`src/rtl/mem_arbiter.sv`:
```
// Two-port (fetch/data) arbiter and access sequencer for the single-ported memory model.
// Define MEM_ARB_RR_EN for round-robin arbitration; otherwise the data port has fixed priority.
module mem_arbiter #(
    parameter int LATENCY = 1
) (
    input  logic        clk,
    input  logic        reset_n,
    input  logic        if_req_valid,
    output logic        if_req_ready,
    input  logic [31:0] if_req_addr,
    output logic        if_rsp_valid,
    output logic [31:0] if_rsp_data,
    output logic        if_rsp_err,
    input  logic        d_req_valid,
    output logic        d_req_ready,
    input  logic        d_req_we,
    input  logic [31:0] d_req_addr,
    input  logic [31:0] d_req_wdata,
    output logic        d_rsp_valid,
    output logic [31:0] d_rsp_data,
    output logic        d_rsp_err,
    output logic        mem_we,
    output logic [31:0] mem_addr,
    output logic [31:0] mem_wdata,
    input  logic [31:0] mem_rdata,
    input  logic        mem_err,
    output logic        busy
);

    typedef enum logic [1:0] {
        IDLE   = 2'd0,
        ACCESS = 2'd1,
        RESP   = 2'd2
    } state_t;

    localparam logic [3:0] LAT_M1 = 4'(LATENCY - 1);

    state_t      state_r;
    logic [3:0]  cnt_r;
    logic        we_r;
    logic        port_d_r;
    logic        if_rsp_valid_r;
    logic [31:0] if_rsp_data_r;
    logic        if_rsp_err_r;
    logic        d_rsp_valid_r;
    logic [31:0] d_rsp_data_r;
    logic        d_rsp_err_r;
    logic        mem_we_r;
    logic [31:0] mem_addr_r;
    logic [31:0] mem_wdata_r;
    logic        busy_r;
`ifdef MEM_ARB_RR_EN
    logic        last_d_r;
`endif

    logic        grant_d_s;
    logic        grant_i_s;
    logic [31:0] sel_addr_s;
    logic [31:0] sel_wdata_s;
    logic        sel_we_s;

    // Grant selection; only possible while idle.
    always_comb begin
        grant_d_s = 1'b0;
        grant_i_s = 1'b0;
        if (state_r == IDLE) begin
`ifdef MEM_ARB_RR_EN
            if (d_req_valid && if_req_valid) begin
                grant_d_s = ~last_d_r;
                grant_i_s = last_d_r;
            end else begin
                grant_d_s = d_req_valid;
                grant_i_s = if_req_valid;
            end
`else
            grant_d_s = d_req_valid;
            grant_i_s = if_req_valid & ~d_req_valid;
`endif
        end else begin
            grant_d_s = 1'b0;
            grant_i_s = 1'b0;
        end
    end

    // Payload of the winning port; fetch is always a read.
    always_comb begin
        sel_addr_s  = 32'd0;
        sel_wdata_s = 32'd0;
        sel_we_s    = 1'b0;
        if (grant_d_s) begin
            sel_addr_s  = d_req_addr;
            sel_wdata_s = d_req_wdata;
            sel_we_s    = d_req_we;
        end else begin
            sel_addr_s  = if_req_addr;
            sel_wdata_s = 32'd0;
            sel_we_s    = 1'b0;
        end
    end

    // Request FSM with all memory and response outputs registered.
    always_ff @(posedge clk or negedge reset_n) begin
        if (!reset_n) begin
            state_r        <= IDLE;
            cnt_r          <= 4'd0;
            we_r           <= 1'b0;
            port_d_r       <= 1'b0;
            if_rsp_valid_r <= 1'b0;
            if_rsp_data_r  <= 32'd0;
            if_rsp_err_r   <= 1'b0;
            d_rsp_valid_r  <= 1'b0;
            d_rsp_data_r   <= 32'd0;
            d_rsp_err_r    <= 1'b0;
            mem_we_r       <= 1'b0;
            mem_addr_r     <= 32'd0;
            mem_wdata_r    <= 32'd0;
            busy_r         <= 1'b0;
`ifdef MEM_ARB_RR_EN
            last_d_r       <= 1'b0;
`endif
        end else begin
            if_rsp_valid_r <= 1'b0;
            if_rsp_data_r  <= 32'd0;
            if_rsp_err_r   <= 1'b0;
            d_rsp_valid_r  <= 1'b0;
            d_rsp_data_r   <= 32'd0;
            d_rsp_err_r    <= 1'b0;
            case (state_r)
                IDLE: begin
                    if (grant_d_s || grant_i_s) begin
                        port_d_r <= grant_d_s;
                        we_r     <= sel_we_s;
                        busy_r   <= 1'b1;
`ifdef MEM_ARB_RR_EN
                        last_d_r <= grant_d_s;
`endif
                        // Misaligned: answer with an error, never touch memory.
                        if (sel_addr_s[1:0] != 2'b00) begin
                            state_r <= RESP;
                            if (grant_d_s) begin
                                d_rsp_valid_r <= 1'b1;
                                d_rsp_err_r   <= 1'b1;
                            end else begin
                                if_rsp_valid_r <= 1'b1;
                                if_rsp_err_r   <= 1'b1;
                            end
                        end else begin
                            state_r     <= ACCESS;
                            cnt_r       <= LAT_M1;
                            mem_addr_r  <= sel_addr_s;
                            mem_wdata_r <= sel_wdata_s;
                            mem_we_r    <= sel_we_s && (LAT_M1 == 4'd0);
                        end
                    end else begin
                        busy_r <= 1'b0;
                    end
                end
                ACCESS: begin
                    if (cnt_r != 4'd0) begin
                        cnt_r    <= cnt_r - 4'd1;
                        mem_we_r <= we_r && (cnt_r == 4'd1);
                    end else begin
                        state_r     <= RESP;
                        mem_we_r    <= 1'b0;
                        mem_addr_r  <= 32'd0;
                        mem_wdata_r <= 32'd0;
                        if (port_d_r) begin
                            d_rsp_valid_r <= 1'b1;
                            d_rsp_data_r  <= we_r ? 32'd0 : mem_rdata;
                            d_rsp_err_r   <= mem_err;
                        end else begin
                            if_rsp_valid_r <= 1'b1;
                            if_rsp_data_r  <= mem_rdata;
                            if_rsp_err_r   <= mem_err;
                        end
                    end
                end
                RESP: begin
                    state_r <= IDLE;
                    busy_r  <= 1'b0;
                end
                default: begin
                    state_r     <= IDLE;
                    busy_r      <= 1'b0;
                    mem_we_r    <= 1'b0;
                    mem_addr_r  <= 32'd0;
                    mem_wdata_r <= 32'd0;
                end
            endcase
        end
    end

    assign if_req_ready = grant_i_s;
    assign d_req_ready  = grant_d_s;
    assign if_rsp_valid = if_rsp_valid_r;
    assign if_rsp_data  = if_rsp_data_r;
    assign if_rsp_err   = if_rsp_err_r;
    assign d_rsp_valid  = d_rsp_valid_r;
    assign d_rsp_data   = d_rsp_data_r;
    assign d_rsp_err    = d_rsp_err_r;
    assign mem_we       = mem_we_r;
    assign mem_addr     = mem_addr_r;
    assign mem_wdata    = mem_wdata_r;
    assign busy         = busy_r;

endmodule

```
`config.mk`:
```
export PLATFORM = asap7
export DESIGN_NAME = mem_arbiter
export DESIGN_NICKNAME = d
export VERILOG_FILES = /design/src/rtl/mem_arbiter.sv
export SDC_FILE = /design/constraint.sdc
export NUM_CORES = 1
export LEC_CHECK = 0
export ABC_AREA = 1
export BUFFER_PORTS_ARGS = -buffer_cell BUFx2_ASAP7_75t_R
export CAP_MARGIN = 5
export CORE_UTILIZATION = 45
export CORNER = BC
export DETAILED_ROUTE_END_ITERATION = 12
export HOLD_SLACK_MARGIN = 3.0
export PLACE_DENSITY = 0.78
export SLEW_MARGIN = 20
export SYNTH_ARGS = -nofsm -noshare
export SYNTH_HDL_FRONTEND = slang
export SYNTH_SLANG_ARGS = --single-unit
export TNS_END_PERCENT = 30
```
`constraint.sdc`:
```
# times in ps, capacitances in fF
create_clock -name clk -period 209 [get_ports clk]
set_input_delay 41.8 -clock clk [delete_from_list [all_inputs] [get_ports clk]]
set_output_delay 41.8 -clock clk [all_outputs]
set_load 3 [all_outputs]
```
### Word-level counts from Yosys, hierarchy flattened

Index checks and enable logic that the tools add are counted.

| storage, ports and cells | value |
|---|---|
| register bits after elaboration | 142 |
| output and inout port bits | 136 |
| bits of input ports | 134 |
| logic and storage cells | 87 |

| operators by class | value |
|---|---|
| multiplexer cells | 51 |
| reductions and logical operators | 11 |
| bitwise operators | 3 |
| $add $sub $neg | 1 |
| equal/unequal tests | 7 |

Operator list:

| cell | number |
|---|---|
| two-way mux 32 bit | 14 |
| case mux 32 bit (3 select lines) | 2 |
| two-way mux 1 bit | 21 |
| two-way mux 4 bit | 3 |
| case mux 1 bit (2 select lines) | 5 |
| case mux 4 bit (2 select lines) | 1 |
| AND reduction 4 bit | 2 |
| two-way mux 2 bit | 3 |
| inequality test 2 bit (second input constant) | 3 |
| == test 4 x 1 -> 1 bit (second input constant) | 1 |
| case mux 2 bit (2 select lines) | 1 |
| AND reduction 2 bit | 2 |
| nonzero test 2 bit | 2 |
| nonzero test 4 bit | 1 |
| subtractor 4 x 1 -> 4 bit (second input constant) | 1 |
| case mux 1 bit (3 select lines) | 1 |
| AND reduction 3 bit | 1 |
| == test 2 x 1 -> 1 bit (second input constant) | 1 |
| == test 2 bit (second input constant) | 1 |
| zero test 2 bit | 1 |
| inequality test 2 x 1 -> 1 bit (second input constant) | 1 |
| NOT 1 bit | 2 |
| bitwise AND 1 bit | 1 |
| logical AND 1 bit | 1 |
| logical OR 1 bit | 1 |

### Depth between registers and ports, before layout

Gate-level depths: netlist of the first run.

| depth | value |
|---|---|
| word-level depth | 7 |
| depth in mapped cells | 10 |

### Worst setup path before layout of the first run

No wires, ideal clock.

| timing path | value |
|---|---|
| path type | register to register |
| start point | register cnt_r[1] |
| end point | register mem_addr_r[10], in the netlist mem_addr[10] |
| slack | 2.8 ps |
| arrival | 191.2 ps |
| setup time | 15.0 ps |
| data required time | 194.0 ps |
| path buffers | 2 |
| clock period less this slack | 206.2 ps |
| cell stages (with the launch flop) | 9 |
| cell sequence | DFFASRHQNx1 -> AND3x1 -> NAND2x1 -> AND2x2 -> NOR2x1 -> BUFx3 -> BUFx3 -> AOI21x1 -> NOR2x1 |

| between the ends | value |
|---|---|
| longest elaborated chain between the ends | 3 |

Ends and longest elaborated chain:

| what | line | source |
|---|---|---|
| start, declared | 39 | `logic [3:0] cnt_r;` |
| start signal, assigned | 160 | `cnt_r <= cnt_r - 4'd1;` |
| nonzero test 4 bit | 159 | `if (cnt_r != 4'd0) begin` |
| inequality test 2 bit (no source line) | - |  |
| AND reduction 4 bit (no source line) | - |  |
| end signal, assigned | 150 | `mem_addr_r <= sel_addr_s;` |
| end, declared | 49 | `logic [31:0] mem_addr_r;` |

Every way passes these cells.
A chain may end at the register's enable or synchronous reset.

### Worst setup path after layout of the first run

| timing path | value |
|---|---|
| start point | register state_r[0] |
| end point | register mem_wdata_r[3], in the netlist mem_wdata[3] |

| between the ends | value |
|---|---|
| longest elaborated chain between the ends | 6 |

Ends and longest elaborated chain:

| what | line | source |
|---|---|---|
| start, declared | 38 | `state_t state_r;` |
| start signal, assigned | 104 | `state_r <= IDLE;` |
| start signal, assigned | 139 | `state_r <= RESP;` |
| start signal, assigned | 148 | `state_r <= ACCESS;` |
| zero test 2 bit | 66, 128 |  |
| two-way mux 1 bit | 66 | `if (state_r == IDLE) begin` |
| two-way mux 32 bit | 90 | `if (grant_d_s) begin` |
| two-way mux 32 bit / nonzero test 2 bit (equally long branches) | 138 | `if (sel_addr_s[1:0] != 2'b00) begin` |
| two-way mux 32 bit / inequality test 2 bit (equally long branches) | - |  |
| case mux 32 bit (3 select lines) / AND reduction 4 bit (equally long branches) | - |  |
| end signal, assigned | 151 | `mem_wdata_r <= sel_wdata_s;` |
| end, declared | 50 | `logic [31:0] mem_wdata_r;` |

Parallel ways exist; a longest one is shown, timed or not. The select of a mux whose other input is x is not followed.

==> results of run 1 <==
[area by class of cell]
| cell class | instances | area (µm²) |
|---|---|---|
| tie | 142 | 6.21 |
| multi-input combinational | 402 | 44.1 |
| sequential | 142 | 53.8 |
| fill | 1215 | 85.7 |
| clock inverter | 13 | 2.65 |
| inverter | 149 | 6.63 |
| timing repair buffer | 401 | 33.0 |
| clock buffer | 19 | 3.83 |
| tap | 114 | 3.32 |
[path summary, 6_finish.rpt]
kind                                   startpoint                  endpoint  cells past startpoint
min in group asynchronous                 reset_n      if_rsp_err$_DFF_PN0_                      3
setup reg to reg           state_r[0]$_DFFE_PN0P_  mem_wdata[3]$_DFFE_PN0P_                      9
max in group asynchronous                 reset_n  mem_addr[23]$_DFFE_PN0P_                      3
setup / recovery           state_r[0]$_DFFE_PN0P_  mem_wdata[3]$_DFFE_PN0P_                      9
hold / removal                            mem_err      if_rsp_err$_DFF_PN0_                      4
hold reg to reg                  busy$_DFFE_PN0N_          busy$_DFFE_PN0N_                      1
[power breakdown]
group / switching [mW] / internal, mW / total [mW]
clock network: 0.485 / 0.567 / 1.05
logic: 2.41 / 1.68 / 4.09
registers: 0.103 / 1.34 / 1.45
[synth_stat cells (6+ instances only)]
master	instances
AND3x1	102
AO21x1	6
AOI21x1	67
BUFx12f	6
BUFx2	26
BUFx3	22
DFFASRHQNx1	142
INVx1	147
NAND2x1	11
NOR2x1	72
NOR3x1	66
OA21x2	61
OAI21x1	9
[placed cells by master, fill, tap and decap left out, types with 15 or more instances in the layout]
cell	count
AND3x1	100
NOR2x1	70
NOR3x1	64
BUFx10	18
OA21x2	61
DFFASRHQNx1	142
BUFx2	336
BUFx3	32
INVx1	144
AOI21x1	67
TIEHIx1	142
BUFx6f	15
[worst register-to-register path, stage by stage (launching register included)]
cell and delay [ps]:
DFFASRHQNx1 46, BUFx3 21, NAND2x2 14, NOR3x1 19, NOR2x1 12, NAND2x1 10, OAI21x1 20, BUFx10 28
AOI21x1 24, NOR2x1 9
[per-layer routing]
| metal | routed length [µm] | global-route usage |
|---|---|---|
| M7 | 0 | 0 |
| M6 | 0 | 0 |
| M5 | 110 | 0.0294 |
| M4 | 459 | 0.0591 |
| M3 | 1230 | 0.202 |
| M2 | 862 | 0.226 |
[what timing repair did]
| item | CTS | global route |
|---|---|---|
| gates cloned | 2 | 2 |
| pin swaps | 3 | 7 |
| hold endpoints to repair | 85 | 5 |
| endpoints found under the setup margin | 11 | 105 |
| setup buffers | 11 | 1 |
| gates resized for setup | 38 | 15 |
| hold buffers | 66 | 4 |
[metrics by stage]
| stage | util | instances | worst slack (ps) |
|---|---|---|---|
| detailed placement | 0.576 | 1264 | -8.18 |
| CTS | 0.636 | 1375 | -11.9 |
| finish | 0.642 | 1382 | -8.06 |
| global placement | 0.576 | 1264 | -4.47 |
| floorplan | - | 892 | 2.82 |
| global route | 0.642 | 1382 | -12.9 |
[logic make-up (layout without fill, tap and decap cells)]
group,after synthesis,after routing,share of synthesized area
compound gates,144,144,0.144
buf+inv,206,582,0.113
simple gates,258,258,0.252
flops,142,142,0.491
other cells,1,142,0.000399
[flip-flops by register name, summed over array words and instances, names as in the netlist]
signal,cells
d_rsp_data,32
if_rsp_data,32
mem_addr,32
mem_wdata,32
cnt_r,4
state_r,2
busy,1
d_rsp_err,1
d_rsp_valid,1
if_rsp_err,1
if_rsp_valid,1
mem_we,1
port_d_r,1
we_r,1
==> metrics, run 1 <==
Mean Syn Cell Area=0.146 µm²; worst-path cell chain=BUFx3 -> NAND2x2 -> NOR3x1 -> NOR2x1 -> NAND2x1 -> OAI21x1 -> BUFx10 -> AOI21x1 -> NOR2x1; crit-path max cell delay=46 ps; Max clock buf depth=2; Yosys cell types=21; Initial Util=0.458; share of cells above drive strength 1=0.405; WP data required=between 200 and 300 ps; failing checks=setup timing; Top FF cell, synth=DFFASRHQNx1; CP Class=reg2reg; Worst Skew=roughly 3.7 ps; outcome=finished with violations; Final HPWL DP=1.87 mm; Initial DRC Count=129; Max-Cap Viols=0; Chip Width=17.6 µm; All-Layer GR Usage=0.105; Leakage=73.1 nW; Finish-stage setup viols=between 60 and 70; final setup TNS=-241 ps; ANT nets after route=0; Post-Layout Inst Area=between 150 and 200 µm²; WL per Instance=1.93 µm; critical path data arrival time=264 ps; CTS buffer count=17; slowest CP cell=DFFASRHQNx1; Worst-Margin Slew=99.3 ps; CTS tree=built; drt first pass iters=4; leading area contributor after synthesis=DFFASRHQNx1; R2R Setup Slk=-8 ps; H-tree Lvls=4; RD Place Congestion=0.566; total core area=239 µm²; via count=about 8500; Fin. Hold Viols=0; diode count=0; DRC viols=0; Post-Syn Instances=751; Final Worst Setup Slack=-8.06 ps; clock-pin slew on the worst setup and hold paths=13 ps; final worst path period share=1.04; Area Overhead vs Synth=40.2%; top cell type's share of synthesized area=0.491; number of global-route vias before repair=8303; CP Launch Type=flip-flop; Chip Height=17.6 µm; final net count=1389; WL final=2.67 mm; Die ar.=about 310 µm²; cell family with most CP delay=simple AND/OR/NAND/NOR gates; Worst Path Buf+Inv=2; Seq cells post-synth=142; root buffer selected by CTS=BUFx4; total power=around 6.6 mW; Max FO, Critical Path=29; pin count of the biggest net entering global routing=57; total global routing overflow=0; ranking of synthesized cells by area=DFFASRHQNx1 (49%), NOR3x1 (9.7%), AND3x1 (8.1%); minimum clock period=217 ps; Worst setup EP type=flip-flop; headroom to the max-slew limit=0.690; Hold WC Path Type=in2reg; row count=between 50 and 60; IO Count=270; Ys Warns=1; Async S/R FF share, synth=1.00; Clock Latency Late Sink=62 ps; first-pass GRT wire length=4.13 mm; Hold WS=4.63 ps; Seq/Total Area, Yosys=0.491; input/output buffers=269; RSZ-0062 raised after global routing=true; CTS sink count=approximately 140; f_max=between 4000 and 5000 MHz; Peak VDD IR=0.0146 V; final slew viol count=0; Pwr per Cell Area=around 43000 nW/µm²; cell area after synthesis=110 µm²; Via density=a little over 6; Placed Instance Area=138 µm²; CP most frequent cell=NOR2x1
Note: power is estimated with default switching activity, not from simulation.
==> run 2: changes to the inputs <==
--- a/config.mk
+++ b/config.mk
@@ -8,6 +8,7 @@
 export ABC_AREA = 1
 export BUFFER_PORTS_ARGS = -buffer_cell BUFx2_ASAP7_75t_R
 export CAP_MARGIN = 5
+export CORE_ASPECT_RATIO = 1.5
 export CORE_UTILIZATION = 45
 export CORNER = BC
 export DETAILED_ROUTE_END_ITERATION = 12
==> run 2 against run 1 <==
Net effect: largest cell class unchanged; critical path type unchanged; utilization rose by 0.31 points; critical path depth rose by 1; die area rose by 0.42%; the run still ends with setup timing unresolved.
==> metrics, run 2 (same netlist as run 1, synthesis figures left out) <==
fill count=1217; diode count=0; P_int=3.74 mW; Worst Reg-to-Reg Cells=10; RD Place Congestion=0.588; Chip Height=21.1 µm; Final HPWL DP=roughly 2.0 mm; most common cell after layout, fill and taps aside=BUFx2; WL final=2.66 mm; sw power=2.98 mW; input/output buffers=269; Worst-Margin Slew=about 100 ps; Via density=6.01; clock share of power=0.157; IO Count=270; CTS sink count=142; Final Worst Setup Slack=-8.66 ps; H-tree Lvls=4; ANT nets after route=0; R2R Setup Slk=-9 ps; worst r2r src=state_r[0]$_DFFE_PN0P_; reg2reg end=mem_addr[1]$_DFFE_PN0P_; pin count of the biggest net entering global routing=42; CP Launch Type=flip-flop; sequential power share=0.215; commonest non-fill, non-tap cells in the layout=BUFx2 (334), INVx1 (146), DFFASRHQNx1 (142), TIEHIx1 (142), AND3x1 (100); headroom to the max-slew limit=0.681; total global routing overflow=0; via count=8546; Max clock buf depth=2; Worst Skew=3.66 ps; Peak VDD IR=0.0126 V; Hold WS=5.57 ps; Logic pwr share=0.628; hold wc startpoint=mem_err; DR WL M4=301 µm; wire length on M3=1.40 mm; Fin. Hold Viols=0; first-pass GRT wire length=4.16 mm; row count=70; Hold WC Path Type=in2reg; CTS tree=built; WP data required=between 200 and 300 ps; WHS Path Cells=4; Chip Width=around 15 µm; failing checks=setup timing; share of cells above drive strength 1=0.409; outcome=finished with violations; Initial DRC Count=163; hold path endpoint=if_rsp_err$_DFF_PN0_; Finish-stage setup viols=61; Worst setup EP type=flip-flop; Pwr per Cell Area=about 43000 nW/µm²; final net count=between 1000 and 1500; placed cells=1301; CP Class=reg2reg; final std cells w/o fill=1421; Die ar.=311 µm²; Sw Share=0.444; Leakage=74.1 nW; minimum clock period=between 200 and 250 ps; Max-Cap Viols=0; total core area=around 240 µm²; critical path data arrival time=roughly 260 ps; DRC viols=0; All-Layer GR Usage=0.105; DP Worst Slack=about 3.3 ps; number of global-route vias before repair=about 8400; drt first pass iters=3; f_max=4590 MHz; M2 wire length=808 µm; Max FO, Critical Path=7; final slew viol count=0; RSZ-0062 raised after global routing=true; Clock Latency Late Sink=~62 ps; clock-pin slew on the worst setup and hold paths=12 ps; Initial Util=0.457; WL per Instance=1.87 µm; CTS buffer count=17; Area Overhead vs Synth=41.1%; root buffer selected by CTS=BUFx4; final worst path period share=1.04
run 2: cell count changes in the layout (fill, tap and decap cells not counted), sizes merged:
cell     delta
INV         +2
CKINVDC     -5
BUF        +16
run 2: power groups by stage:
stage          combinational (mW)  sequential (mW)  clock, mW
2_1_floorplan                3.13             1.47          0
3_3_place_gp                 3.83             1.47          0
3_5_place_dp                 3.87             1.47          0
4_1_cts                      4.13             1.45       1.06
5_1_grt                      4.40             1.46       1.10
6_report                     4.22             1.45       1.05
run 2: per-layer routing:
metal | vias to the layer above | share of wire | track usage
M1 | 3260 | - | -
M2 | 4551 | 0.30 | 0.201
M3 | 589 | 0.53 | 0.227
M4 | 146 | 0.11 | 0.0412
M5 | 0 | 0.054 | 0.0418
M6 | 0 | 0 | 0
M7 | - | 0 | 0
run 2: worst max path at each step:
| stage | start | slack [ps] | end | cells past startpoint |
|---|---|---|---|---|
| final | state_r[0]$_DFFE_PN0P_ | -9 | mem_addr[1]$_DFFE_PN0P_ | 10 |
| after global routing | state_r[0]$_DFFE_PN0P_ | -15 | mem_addr[1]$_DFFE_PN0P_ | 10 |
| after CTS | state_r[1]$_DFFE_PN0P_ | -11 | if_req_ready | 4 |
| after detailed placement | state_r[1]$_DFFE_PN0P_ | 3 | mem_wdata[19]$_DFFE_PN0P_ | 7 |
| after global placement | state_r[0]$_DFFE_PN0P_ | 6 | mem_addr[23]$_DFFE_PN0P_ | 9 |
| after floorplan | cnt_r[1]$_DFFE_PN0P_ | 3 | mem_addr[10]$_DFFE_PN0P_ | 8 |
run 2: worst max-delay path, cell delays in order, from the launching register on:
cell and delay [ps]:
DFFASRHQNx1 46, AND2x4 21, BUFx3 19, AOI21x1 15
NOR2x1 11, NAND2x1 14, OAI21x1 14, BUFx6f 19
BUFx6f 15, NAND2x1 9, AND2x2 16
run 2: what timing repair did:
item | in CTS | in global routing
hold buffers | 68 | 0
resized for setup | 23 | 15
setup endpoints to repair | 10 | 103
gates cloned | 4 | 1
pin swaps | 9 | 8
hold endpoints to repair | 89 | 0
setup buffers | 12 | 4
run 2: metrics by stage:
step	util	total power, mW	area [µm²]	TNS, ps
CTS	0.639	6.65	153	-48.0
detailed placement	0.585	5.34	140	0
finish	0.645	6.72	155	-258
global placement	0.585	5.30	140	0
floorplan	-	4.60	116	0
global route	0.645	6.95	155	-608
run 2: layout make-up:
class	instances	area, µm²	area share
clock inverters	10	1.11	0.00716
well taps	140	4.08	0.0264
tie cells	142	6.21	0.0402
flip-flops and latches	142	53.8	0.348
repair buffers	414	34.4	0.223
multi-input cells	402	44.0	0.285
inverters	149	6.59	0.0426
clock buffers	22	4.42	0.0286
==> run 3: changes to the inputs <==
--- a/config.mk
+++ b/config.mk
@@ -13,7 +13,7 @@
 export CORNER = BC
 export DETAILED_ROUTE_END_ITERATION = 12
 export HOLD_SLACK_MARGIN = 3.0
-export PLACE_DENSITY = 0.78
+export PLACE_DENSITY = 0.75
 export SLEW_MARGIN = 20
 export SYNTH_ARGS = -nofsm -noshare
 export SYNTH_HDL_FRONTEND = slang
==> constraint.sdc (replaced) <==
# times in ps, capacitances in fF
create_clock -name clk -period 230 [get_ports clk]
set_input_delay 46 -clock clk [delete_from_list [all_inputs] [get_ports clk]]
set_output_delay 46 -clock clk [all_outputs]
set_load 3 [all_outputs]
==> run 3 against run 2 <==
Net effect: the run still ends with setup timing unresolved; clock power fell by 13%; flip-flop and latch count unchanged; largest cell class unchanged; wire length fell by 7.0%; power fell by 14%; largest power group unchanged; setup slack worse by 1.2 ps; final area down 4.4%.
==> metrics, run 3 (same netlist as run 1, synthesis figures left out) <==
outcome=finished with violations; failing checks=setup timing; Worst setup EP type=flip-flop; Hold WS=6.19 ps; most common cell after layout, fill and taps aside=BUFx2; via count=between 8000 and 9000; Final HPWL DP=1.87 mm; pin count of the biggest net entering global routing=65; Worst Reg-to-Reg Cells=8; Initial DRC Count=156; headroom to the max-slew limit=0.515; CTS tree=built; DR WL M4=between 300 and 400 µm; final slew viol count=0; CP Class=reg2reg; input/output buffers=between 200 and 300; Via density=a little under 6; RD Place Congestion=just under 0.6; Finish-stage setup viols=15; cell family with most CP delay=simple AND/OR/NAND/NOR gates; first-pass GRT wire length=between 3 and 4 mm; Max-Cap Viols=0; WP data required=276 ps; WL per Instance=about 1.8 µm; Final Worst Setup Slack=-9.86 ps; clock-pin slew on the worst setup and hold paths=13 ps; Peak VDD IR=0.0122 V; Hold WC Path Type=in2reg; final net count=1333; Max FO, Critical Path=25; Clock Latency Late Sink=62 ps; H-tree Lvls=4; minimum clock period=240 ps; P_int=3.15 mW; reg2reg end=mem_addr[21]$_DFFE_PN0P_; Critical Path Stages=8; root buffer selected by CTS=BUFx4; number of global-route vias before repair=just under 8000; total power=5.76 mW; WL final=2.47 mm; Worst-Margin Slew=~160 ps; RSZ-0062 raised after global routing=true; Logic pwr share=0.613; Fin. Hold Viols=0; CTS buffer count=17; row count=70; Worst Path Buf+Inv=3; critical path data arrival time=286 ps; final worst path period share=1.04; sequential power share=0.228; R2R Setup Slk=-10 ps; Chip Width=between 10 and 15 µm; All-Layer GR Usage=0.0979; Area Overhead vs Synth=34.9%; crit path capture=mem_addr[21]$_DFFE_PN0P_; CTS sink count=142; diode count=0; DRC viols=0; Chip Height=~21 µm; fin util=0.616; worst r2r src=state_r[0]$_DFFE_PN0P_; Sw Share=0.454; Die ar.=311 µm²; total core area=around 240 µm²; DP Worst Slack=~8.8 ps; drt first pass iters=4; sw power=2.62 mW; Worst Skew=3.40 ps; worst-path cell chain=AND2x4 -> BUFx3 -> AND3x2 -> NOR2x2 -> INVx3 -> BUFx24 -> NOR3x1 -> NOR2x1; CP Launch Type=flip-flop; total global routing overflow=0; share of cells above drive strength 1=0.375; clock share of power=0.159; slowest CP cell=DFFASRHQNx1; commonest non-fill, non-tap cells in the layout=BUFx2 (301), INVx1 (147), DFFASRHQNx1 (142), TIEHIx1 (142), AND3x1 (100); Max clock buf depth=2; wire length on M3=between 1 and 1.5 mm; fill count=1296; ANT nets after route=0; crit-path max cell delay=45 ps; Pwr per Cell Area=39000 nW/µm²; Leakage=68.5 nW; f_max=4170 MHz; crit path launch=state_r[0]$_DFFE_PN0P_; M2 wire length=736 µm; Initial Util=0.457; IO Count=270
[run 3: cell type report]
cell class / instances / area [µm²] / share of cell area
tie cells: 142 / 6.21 / 0.0420
clock buffers: 21 / 4.08 / 0.0276
inverters: 149 / 6.56 / 0.0444
flip-flops and latches: 142 / 53.8 / 0.364
multi-input cells: 402 / 44.1 / 0.298
well taps: 140 / 4.08 / 0.0276
clock inverters: 11 / 0.977 / 0.00661
repair buffers: 345 / 28.0 / 0.189
[run 3: timing repair]
| item | in CTS | in global routing |
|---|---|---|
| resized for setup | 6 | 17 |
| hold buffers | 34 | 0 |
| hold endpoints to repair | 67 | 0 |
| setup buffers | 5 | 3 |
| setup endpoints to repair | 2 | 67 |
| gates cloned | 1 | 0 |
| pin swaps | 1 | 2 |
[run 3: tightest hold or removal path, delay by kind of cell]
family | cells | cell delay (ps)
AND/OR/NAND/NOR | 1 | 11
buffers and inverters | 2 | 24
[run 3: power by group through the flow]
stage	clock network (mW)	registers, mW	logic, mW
floorplan	0	1.34	2.85
global placement	0	1.34	3.34
detailed placement	0	1.34	3.36
CTS	0.924	1.32	3.45
global route	0.956	1.33	3.70
finish	0.918	1.31	3.53
[run 3: metrics by stage]
step                      instance area, µm²  cells  TNS (ps)
after floorplan                          116    892         0
after global placement                   138   1277         0
after detailed placement                 138   1277         0
after CTS                                146   1349         0
after global routing                     148   1352      -150
final                                    148   1352     -78.6
[run 3: worst min path at each step]
| stage | start | end | slack [ps] | depth (start not counted) |
|---|---|---|---|---|
| floorplan | reset_n | busy$_DFFE_PN0N_ | 29 | 0 |
| global placement | busy$_DFFE_PN0N_ | busy$_DFFE_PN0N_ | 38 | 1 |
| detailed placement | busy$_DFFE_PN0N_ | busy$_DFFE_PN0N_ | 40 | 1 |
| CTS | mem_rdata[1] | d_rsp_data[1]$_DFF_PN0_ | 3 | 3 |
| global route | mem_rdata[2] | if_rsp_data[2]$_DFF_PN0_ | 3 | 3 |
| finish | mem_rdata[1] | d_rsp_data[1]$_DFF_PN0_ | 6 | 3 |
[run 3: layer usage]
layer	track usage	vias up	part of all wire
M6	0	0	0
M4	0.0444	146	0.13
M5	0.0488	4	0.067
M1	-	3123	-
M2	0.183	4196	0.30
M7	0	-	0
M3	0.205	537	0.51
